==> config.mk <==
export PLATFORM = asap7
export DESIGN_NAME = rv_ddr_arb
export DESIGN_NICKNAME = d
export VERILOG_FILES = /design/src/rtl/rv_ddr_arb.sv
export SDC_FILE = /design/constraint.sdc
export NUM_CORES = 1
export LEC_CHECK = 0
export BUFFER_PORTS_ARGS = -buffer_cell BUFx2_ASAP7_75t_R
export CORE_ASPECT_RATIO = 0.7
export CORE_MARGIN = 1.5
export CORE_UTILIZATION = 54
export CORNER = WC
export CTS_BUF_LIST = BUFx4_ASAP7_75t_R
export CTS_CLUSTER_SIZE = 8
export DETAILED_ROUTE_END_ITERATION = 8
export MAX_ROUTING_LAYER = M5
export PLACE_DENSITY = 0.94
export SLEW_MARGIN = 10
export SYNTH_ARGS = -nofsm -noshare
export SYNTH_HDL_FRONTEND = slang
export SYNTH_SLANG_ARGS = --single-unit
export TNS_END_PERCENT = 100
==> constraint.sdc <==
# times in ps, capacitances in fF
create_clock -name clk -period 620 [get_ports clk]
set_input_delay 155 -clock clk [delete_from_list [all_inputs] [get_ports clk]]
set_output_delay 155 -clock clk [all_outputs]
set_load 0.5 [all_outputs]
==> src/rtl/rv_ddr_arb.sv <==
// Round-robin arbiter between the instruction-refill and data ports of the core
// and a single DDR3 controller app_* interface; one burst outstanding at a time.
module rv_ddr_arb #(
  parameter int AW         = 28,
  parameter int DW         = 128,
  parameter int RD_TIMEOUT = 1024
) (
  input  logic            clk,
  input  logic            reset,
  input  logic            calib_done,
  input  logic            i_req,
  input  logic [AW-1:0]   i_addr,
  output logic            i_ack,
  output logic [DW-1:0]   i_rdata,
  input  logic            d_req,
  input  logic            d_we,
  input  logic [AW-1:0]   d_addr,
  input  logic [DW-1:0]   d_wdata,
  input  logic [DW/8-1:0] d_be,
  output logic            d_ack,
  output logic [DW-1:0]   d_rdata,
  output logic [AW-1:0]   app_addr,
  output logic [2:0]      app_cmd,
  output logic            app_en,
  input  logic            app_rdy,
  output logic [DW-1:0]   app_wdf_data,
  output logic [DW/8-1:0] app_wdf_mask,
  output logic            app_wdf_wren,
  output logic            app_wdf_end,
  input  logic            app_wdf_rdy,
  input  logic [DW-1:0]   app_rd_data,
  input  logic            app_rd_data_valid,
  output logic            err
);

  localparam int MW = DW / 8;
  localparam int CW = $clog2(RD_TIMEOUT + 1);
  localparam logic [2:0] CMD_WR = 3'b000;
  localparam logic [2:0] CMD_RD = 3'b001;
  localparam logic GNT_I = 1'b0;
  localparam logic GNT_D = 1'b1;

  typedef enum logic [2:0] {
    ST_IDLE   = 3'd0,
    ST_WDATA  = 3'd1,
    ST_CMD    = 3'd2,
    ST_RDWAIT = 3'd3,
    ST_DONE   = 3'd4
  } state_e;

  state_e          state_q, state_d;
  logic            last_grant_q, last_grant_d;
  logic            gnt_q, gnt_d;
  logic            we_q, we_d;
  logic [CW-1:0]   cnt_q, cnt_d;
  logic            i_ack_q, i_ack_d;
  logic [DW-1:0]   i_rdata_q, i_rdata_d;
  logic            d_ack_q, d_ack_d;
  logic [DW-1:0]   d_rdata_q, d_rdata_d;
  logic [AW-1:0]   app_addr_q, app_addr_d;
  logic [2:0]      app_cmd_q, app_cmd_d;
  logic            app_en_q, app_en_d;
  logic [DW-1:0]   app_wdf_data_q, app_wdf_data_d;
  logic [MW-1:0]   app_wdf_mask_q, app_wdf_mask_d;
  logic            app_wdf_wren_q, app_wdf_wren_d;
  logic            err_q, err_d;

  logic            pick;
  logic [AW-1:0]   sel_addr;
  logic            sel_we;

  // Arbitration choice: a lone requester wins, otherwise the port not served last.
  always_comb begin
    pick     = GNT_I;
    sel_addr = i_addr;
    sel_we   = 1'b0;
    if (i_req && d_req) begin
      pick = ~last_grant_q;
    end else if (d_req) begin
      pick = GNT_D;
    end else begin
      pick = GNT_I;
    end
    if (pick == GNT_D) begin
      sel_addr = d_addr;
      sel_we   = d_we;
    end else begin
      sel_addr = i_addr;
      sel_we   = 1'b0;
    end
  end

  // Next-state and registered-output computation for the transaction sequencer.
  always_comb begin
    state_d        = state_q;
    last_grant_d   = last_grant_q;
    gnt_d          = gnt_q;
    we_d           = we_q;
    cnt_d          = cnt_q;
    i_ack_d        = 1'b0;
    d_ack_d        = 1'b0;
    i_rdata_d      = i_rdata_q;
    d_rdata_d      = d_rdata_q;
    app_addr_d     = app_addr_q;
    app_cmd_d      = app_cmd_q;
    app_en_d       = app_en_q;
    app_wdf_data_d = app_wdf_data_q;
    app_wdf_mask_d = app_wdf_mask_q;
    app_wdf_wren_d = app_wdf_wren_q;
    err_d          = err_q;

    case (state_q)
      ST_IDLE: begin
        if (calib_done && (i_req || d_req)) begin
          gnt_d        = pick;
          last_grant_d = pick;
          we_d         = sel_we;
          app_addr_d   = {sel_addr[AW-1:3], 3'b000};
          if (sel_we) begin
            app_wdf_data_d = d_wdata;
            app_wdf_mask_d = ~d_be;
            app_wdf_wren_d = 1'b1;
            state_d        = ST_WDATA;
          end else begin
            app_en_d  = 1'b1;
            app_cmd_d = CMD_RD;
            state_d   = ST_CMD;
          end
        end else begin
          state_d = ST_IDLE;
        end
      end

      ST_WDATA: begin
        if (app_wdf_rdy) begin
          app_wdf_wren_d = 1'b0;
          app_en_d       = 1'b1;
          app_cmd_d      = CMD_WR;
          state_d        = ST_CMD;
        end else begin
          state_d = ST_WDATA;
        end
      end

      ST_CMD: begin
        if (app_rdy) begin
          app_en_d = 1'b0;
          if (we_q) begin
            d_ack_d = 1'b1;
            state_d = ST_DONE;
          end else begin
            cnt_d   = {CW{1'b0}};
            state_d = ST_RDWAIT;
          end
        end else begin
          state_d = ST_CMD;
        end
      end

      ST_RDWAIT: begin
        if (app_rd_data_valid) begin
          state_d = ST_DONE;
          if (gnt_q == GNT_D) begin
            d_rdata_d = app_rd_data;
            d_ack_d   = 1'b1;
          end else begin
            i_rdata_d = app_rd_data;
            i_ack_d   = 1'b1;
          end
        end else if (cnt_q == CW'(RD_TIMEOUT - 1)) begin
          // Abort: acknowledge with zero data so the requester never stalls forever.
          err_d   = 1'b1;
          state_d = ST_DONE;
          if (gnt_q == GNT_D) begin
            d_rdata_d = {DW{1'b0}};
            d_ack_d   = 1'b1;
          end else begin
            i_rdata_d = {DW{1'b0}};
            i_ack_d   = 1'b1;
          end
        end else begin
          cnt_d = cnt_q + CW'(1);
        end
      end

      ST_DONE: begin
        state_d = ST_IDLE;
      end

      default: begin
        state_d        = ST_IDLE;
        app_en_d       = 1'b0;
        app_wdf_wren_d = 1'b0;
      end
    endcase
  end

  // State and output registers with synchronous reset.
  always_ff @(posedge clk) begin
    if (reset) begin
      state_q        <= ST_IDLE;
      last_grant_q   <= GNT_D;
      gnt_q          <= GNT_I;
      we_q           <= 1'b0;
      cnt_q          <= {CW{1'b0}};
      i_ack_q        <= 1'b0;
      i_rdata_q      <= {DW{1'b0}};
      d_ack_q        <= 1'b0;
      d_rdata_q      <= {DW{1'b0}};
      app_addr_q     <= {AW{1'b0}};
      app_cmd_q      <= 3'b000;
      app_en_q       <= 1'b0;
      app_wdf_data_q <= {DW{1'b0}};
      app_wdf_mask_q <= {MW{1'b0}};
      app_wdf_wren_q <= 1'b0;
      err_q          <= 1'b0;
    end else begin
      state_q        <= state_d;
      last_grant_q   <= last_grant_d;
      gnt_q          <= gnt_d;
      we_q           <= we_d;
      cnt_q          <= cnt_d;
      i_ack_q        <= i_ack_d;
      i_rdata_q      <= i_rdata_d;
      d_ack_q        <= d_ack_d;
      d_rdata_q      <= d_rdata_d;
      app_addr_q     <= app_addr_d;
      app_cmd_q      <= app_cmd_d;
      app_en_q       <= app_en_d;
      app_wdf_data_q <= app_wdf_data_d;
      app_wdf_mask_q <= app_wdf_mask_d;
      app_wdf_wren_q <= app_wdf_wren_d;
      err_q          <= err_d;
    end
  end

  assign i_ack        = i_ack_q;
  assign i_rdata      = i_rdata_q;
  assign d_ack        = d_ack_q;
  assign d_rdata      = d_rdata_q;
  assign app_addr     = app_addr_q;
  assign app_cmd      = app_cmd_q;
  assign app_en       = app_en_q;
  assign app_wdf_data = app_wdf_data_q;
  assign app_wdf_mask = app_wdf_mask_q;
  assign app_wdf_wren = app_wdf_wren_q;
  assign app_wdf_end  = app_wdf_wren_q;
  assign err          = err_q;

endmodule

==> impl_metrics.ini, run 1 <==
[run_status]
status = completed

[clocking]
numClockSinks = 448
cts_tree = built
cts_max_level = 3
cts_repair_resize_count = 0
postCtsSetupRepairBufs = 0
clkLatencyLatePin_ps = 152
cts_hold_repair.buffers = 0
tritoncts.num_buffers = 75
clk_root_buffer_cell = BUFx4_ASAP7_75t_R
clk_pin_slew_ps = 29
cts-root-to-sink-buffers = 3

[global_routing]
m2_usage = 0.2587
grt_first_pass_wirelength_um = 11630
globalRoute.busiestLayer = M2
first_global_vias = 21550
m3_demand_to_capacity_share_in_global_routing = 0.2290
track_usage = 0.1669
use_m4 = 0.07393
grt_start_max_net_pins = 92
global_route.overflow_total = 0

[worst_setup_path]
start_kind = flip-flop
critPathArrivalTime_ps = 684
crit_required_ps = 748
cp_max_fo = 57
regToRegSetupSlack_ps = 64
r2r-start = cnt_q[0]
criticalPathCategory = reg2reg
rr_worst_depth = 6
timing.critical_path.to_type = flip-flop
reg2reg_to = d_rdata[21]

[final_layout]
layout_common_cells = 780 x BUFx2_ASAP7_75t_R, 457 x INVx1_ASAP7_75t_R, 448 x DFFHQNx1_ASAP7_75t_R
final_util = 0.6340
drive_above_1_share = 0.4052
finish.cell_count_without_fillers = 3293
area_growth_pct = 15.21
n_antenna_cell = 0
nNetsFinal = 3402
commonest_non_fill_non_tap_cell_in_the_layout = BUFx2_ASAP7_75t_R
number_of_fillers_in_the_final_layout = 2331

[route]
route.antenna.remaining_nets = 0
routed-via-count = 23430
drcViolationCount = 0
post_drt_via_cell_ratio = 7.115
first_iter_violations = 729
routedWlPerCell_um = 2.404
routed_wirelength_um = 7915
drt_pass1_iterations = 4

[power_and_ir_drop]
ratio_of_total_power_to_cell_area_nw_per_um2 = 4101
static-leakage-power_nw = 5090
peakVddDrop_mv = 1.282

[timing]
hold_violations = 0
unrepaired_setup_endpoints_after_global_routing = false
clock_period_minus_worst_slack_ps = 556.5
setup_ws_ps = 63.51
worst-slew-pin-transition_ps = 253.6
finalSetupTns_ps = 0
post-route-period-util = 0.8976
relSlewSlack = 0.2075
slew_violations = 0
timing.clock.skew_ps = 11.77
setup-violations-final = 0
max_freq_mhz = 1797

[synthesis]
cell_area_synth_um2 = 301.6
synth.top_cell.area_share = 0.4332
synth.yosys.seq_area_share = 0.4332
netlist_instances = 2541
ys_seq_elements = 448
yosys.area.top_type = DFFHQNx1_ASAP7_75t_R
synth_area_per_cell_um2 = 0.1187
synth_warnings = 1
synth.area.top_cells = DFFHQNx1_ASAP7_75t_R 43%, AO21x1_ASAP7_75t_R 11%, NAND2x1_ASAP7_75t_R 8.2%
synth.distinct_cells = 28

[hold_path]
start_point_of_the_worst_hold_path = d_wdata[122]
min_path_cells = 2
hold_end = app_wdf_data[122]
min_path_type = in2reg

[floorplanning]
top_level_ports = 774
die_h_um = 22.77
fp.dieArea_um2 = 711.5
core_area_um2 = 548.0
placementRows = 72
die-width_um = 31.25
initial_core_utilization = 0.5503

[place]
gp_congestion = 0.6856
numPortBuffers = 762
place_ws_ps = 57.60
place.detailed.hpwl_um = 5967
dp.cells = 3169

[flow_run]
max_cap_violations = 0
==> flip-flops by register name (all words and copies together) (netlist names) <==
register      cells
app_addr         25
d_ack             1
gnt_q             1
we_q              1
app_en            1
i_ack             1
state_q           3
d_rdata         128
app_wdf_end       1
err               1
app_wdf_mask     16
i_rdata         128
app_wdf_data    128
cnt_q            11
app_cmd           1
last_grant_q      1
==> where the power goes <==
part	switching, mW	total (mW)	internal (mW)	leakage, nW
clock	0.240	0.494	0.253	194
combinational	0.0987	0.203	0.101	3760
sequential	0.0117	0.728	0.715	1140
==> how the worst max path moves through the flow <==
stage | start | slack [ps] | cells after the start | to
finish | cnt_q[0] | 64 | 6 | d_rdata[21]
CTS | cnt_q[0] | 74 | 7 | i_rdata[105]
floorplan | cnt_q[0] | 128 | 7 | d_rdata[14]
detailed placement | app_rd_data_valid | 58 | 8 | i_rdata[83]
global placement | app_rd_data_valid | 62 | 8 | d_rdata[93]
global route | cnt_q[0] | 49 | 6 | d_rdata[27]
==> through the flow <==
stage          hold WS, ps  power [mW]  cell area (um2)
5_1_grt              28.46       1.461            347.4
3_5_place_dp         83.57      0.9539            335.3
3_3_place_gp         79.67      0.9515            335.3
6_report             47.52       1.425            347.4
4_1_cts              37.38       1.424            347.4
2_1_floorplan        76.33      0.9037            301.7
==> synthesized netlist by cell type (all sizes together) <==
library cell	number
NAND3	1
INV	458
AO32	11
AND3	261
OR4	8
AND5	1
AOI21	5
OR3	32
OAI21	4
NAND2	281
AO221	1
AO21	391
DFFHQN	448
OR5	4
OA211	173
OR2	2
AND2	55
OA21	13
NOR2	4
BUF	378
OA31	2
AND4	7
TIELO	1
==> metal layers <==
metal | up-vias | wire, um
M7 | - | 0
M5 | 0 | 865
M2 | 11670 | 2438
M4 | 624 | 1300
M1 | 9012 | -
M6 | 0 | 0
M3 | 2121 | 3310
==> layout make-up <==
cell class	instances	area (um2)	area share
sequential	448	130.6	0.3760
multi-input combinational	1256	117.5	0.3381
inverter	458	20.08	0.05778
tie	5	0.2187	0.0006295
clock buffer	111	11.33	0.03261
timing repair buffer	821	61.59	0.1773
clock inverter	13	0.8456	0.002434
tap	181	5.278	0.01519
==> worst max-delay path, stage by stage, from the launching register on <==
cell and delay (ps):
DFFHQNx1_ASAP7_75t_R 104, OR5x1_ASAP7_75t_R 103, OR3x1_ASAP7_75t_R 81, OA31x2_ASAP7_75t_R 54
BUFx5_ASAP7_75t_R 77, NAND2x1_ASAP7_75t_R 38, AND3x2_ASAP7_75t_R 47
==> cells by family after synthesis <==
group	count (synthesis)	synth area share
other cells	1	0.0001450
buf+inv	836	0.1771
compound gates	600	0.1944
flops	448	0.4332
simple gates	656	0.1951
Note: power is estimated with default switching activity, not from simulation.
==> inputs of run 2 (changes only) <==
--- a/config.mk
+++ b/config.mk
@@ -8,13 +8,13 @@
 export BUFFER_PORTS_ARGS = -buffer_cell BUFx2_ASAP7_75t_R
 export CORE_ASPECT_RATIO = 0.7
 export CORE_MARGIN = 1.5
-export CORE_UTILIZATION = 54
+export CORE_UTILIZATION = 50
 export CORNER = WC
 export CTS_BUF_LIST = BUFx4_ASAP7_75t_R
 export CTS_CLUSTER_SIZE = 8
 export DETAILED_ROUTE_END_ITERATION = 8
 export MAX_ROUTING_LAYER = M5
-export PLACE_DENSITY = 0.94
+export PLACE_DENSITY = 0.89
 export SLEW_MARGIN = 10
 export SYNTH_ARGS = -nofsm -noshare
 export SYNTH_HDL_FRONTEND = slang
==> run 2 against run 1 <==
  * Largest cell class unchanged
  * Combinational power barely moved
  * Critical endpoint is now d_rdata[34]
  * Largest power group unchanged
  * Via count fell by 0.76%
  * Clock skew fell by 0.24 ps
  * Clock power is essentially flat
  * Power rose by 0.17%
  * Die area is 7.1% higher
  * Wire length is 1.6% lower
==> impl_metrics.ini, run 2 (synthesis results as in run 1) <==
[run_status]
status = completed

[timing]
relSlewSlack = 0.2170
max_freq_mhz = 1781
hold_violations = 0
finalSetupTns_ps = 0
unrepaired_setup_endpoints_after_global_routing = false
slew_violations = 0
setup-violations-final = 0
clock_period_minus_worst_slack_ps = 561.6
timing.clock.skew_ps = 11.53
worst-slew-pin-transition_ps = 250.6
post-route-period-util = 0.9058

[power_and_ir_drop]
ratio_of_total_power_to_cell_area_nw_per_um2 = 4103
static-leakage-power_nw = 5096
peakVddDrop_mv = 1.466

[route]
drcViolationCount = 0
routed-via-count = 23250
first_iter_violations = 637
routedWlPerCell_um = 2.358
drt_pass1_iterations = 4
post_drt_via_cell_ratio = 7.040
route.antenna.remaining_nets = 0
routed_wirelength_um = 7787

[clocking]
tritoncts.num_buffers = 76
clkLatencyLatePin_ps = 152
clk_pin_slew_ps = 31
postCtsSetupRepairBufs = 0
cts_max_level = 3
cts-root-to-sink-buffers = 3
clk_root_buffer_cell = BUFx4_ASAP7_75t_R
cts_tree = built
cts_hold_repair.buffers = 0
numClockSinks = 448
cts_repair_resize_count = 0

[worst_setup_path]
criticalPathCategory = reg2reg
maximum_single_stage_delay_on_the_critical_path_ps = 105
cpMaxStageDelayCell = OR5x1_ASAP7_75t_R
crit_required_ps = 748
regToRegSetupSlack_ps = 58
critical_path.top_delay_family = simple AND/OR/NAND/NOR gates
critPathArrivalTime_ps = 689
critical_path.cell_chain = OR5x1 -> OR3x1 -> OA31x2 -> BUFx6f -> BUFx3 -> NAND2x1 -> AND3x2
path_buf_inv = 2
timing.critical_path.to_type = flip-flop
start_kind = flip-flop
cp_max_fo = 22

[final_layout]
commonest_non_fill_non_tap_cell_in_the_layout = BUFx2_ASAP7_75t_R
nNetsFinal = 3405
area_growth_pct = 15.35
combined_area_of_the_multi_input_logic_cells_um2 = 117.5
layout_common_cells = 788 x BUFx2_ASAP7_75t_R, 457 x INVx1_ASAP7_75t_R, 448 x DFFHQNx1_ASAP7_75t_R
number_of_fillers_in_the_final_layout = 2754
drive_above_1_share = 0.4058
final_util = 0.5858
n_antenna_cell = 0
sequential_cell_area_um2 = 130.6

[place]
numPortBuffers = 762
gp_congestion = 0.6722
place.detailed.hpwl_um = 5859

[floorplanning]
core_area_um2 = 593.8
fp.dieArea_um2 = 761.8
placementRows = 75
die-width_um = 32.35
die_h_um = 23.55
initial_core_utilization = 0.5079
top_level_ports = 774

[global_routing]
grt_first_pass_wirelength_um = 11460
global_route.overflow_total = 0
first_global_vias = 21370
grt_start_max_net_pins = 101
track_usage = 0.1520

[flow_run]
max_cap_violations = 0

[hold_path]
min_path_type = in2reg
## run 2: final cells by class
type / instances / share of cell area
Sequential cell: 448 / 0.3756
Multi-Input combinational cell: 1256 / 0.3377
Timing Repair Buffer: 823 / 0.1774
Inverter: 458 / 0.05772
Clock buffer: 112 / 0.03286
Tap cell: 188 / 0.01576
Clock inverter: 13 / 0.002389
Tie cell: 5 / 0.0006287
## run 2: worst paths after layout
check,cells after the start,end,start
setup / recovery,7,d_rdata[34],cnt_q[2]
hold / removal,2,app_wdf_data[115],d_wdata[115]
setup reg to reg,7,d_rdata[34],cnt_q[2]
hold reg to reg,1,err,err
## run 2: worst reg2reg max path, stage by stage, from the launching register on
cell and delay (ps):
DFFHQNx1_ASAP7_75t_R 102, OR5x1_ASAP7_75t_R 106, OR3x1_ASAP7_75t_R 83, OA31x2_ASAP7_75t_R 52, BUFx6f_ASAP7_75t_R 39, BUFx3_ASAP7_75t_R 71
NAND2x1_ASAP7_75t_R 41, AND3x2_ASAP7_75t_R 45
## run 2: report_power, final
group	leakage (nW)	internal, mW	switching, mW
Sequential	1140	0.715	0.0103
Combinational	3760	0.102	0.0995
Clock	196	0.255	0.240
## run 2: per-layer routing
layer,track usage,routed length (um),up-vias
M1,-,-,9018
M2,0.2396,2528,11730
M3,0.2074,3281,1921
M4,0.06899,1220,583
M5,0.06537,757,0
M6,-,0,0
M7,-,0,-
## run 2: metrics by stage
stage / cells / area (um2) / setup WS, ps / hold WS [ps] / power (mW)
finish: 3303 / 347.9 / 58.40 / 47.24 / 1.427
global route: 3303 / 347.9 / 42.20 / 26.39 / 1.466
CTS: 3303 / 347.9 / 67.83 / 35.95 / 1.429
detailed placement: 3178 / 335.6 / 67.20 / 80.78 / 0.9550
global placement: 3178 / 335.6 / 71.04 / 78.31 / 0.9528
floorplan: 2545 / 301.7 / 128.1 / 76.33 / 0.9037
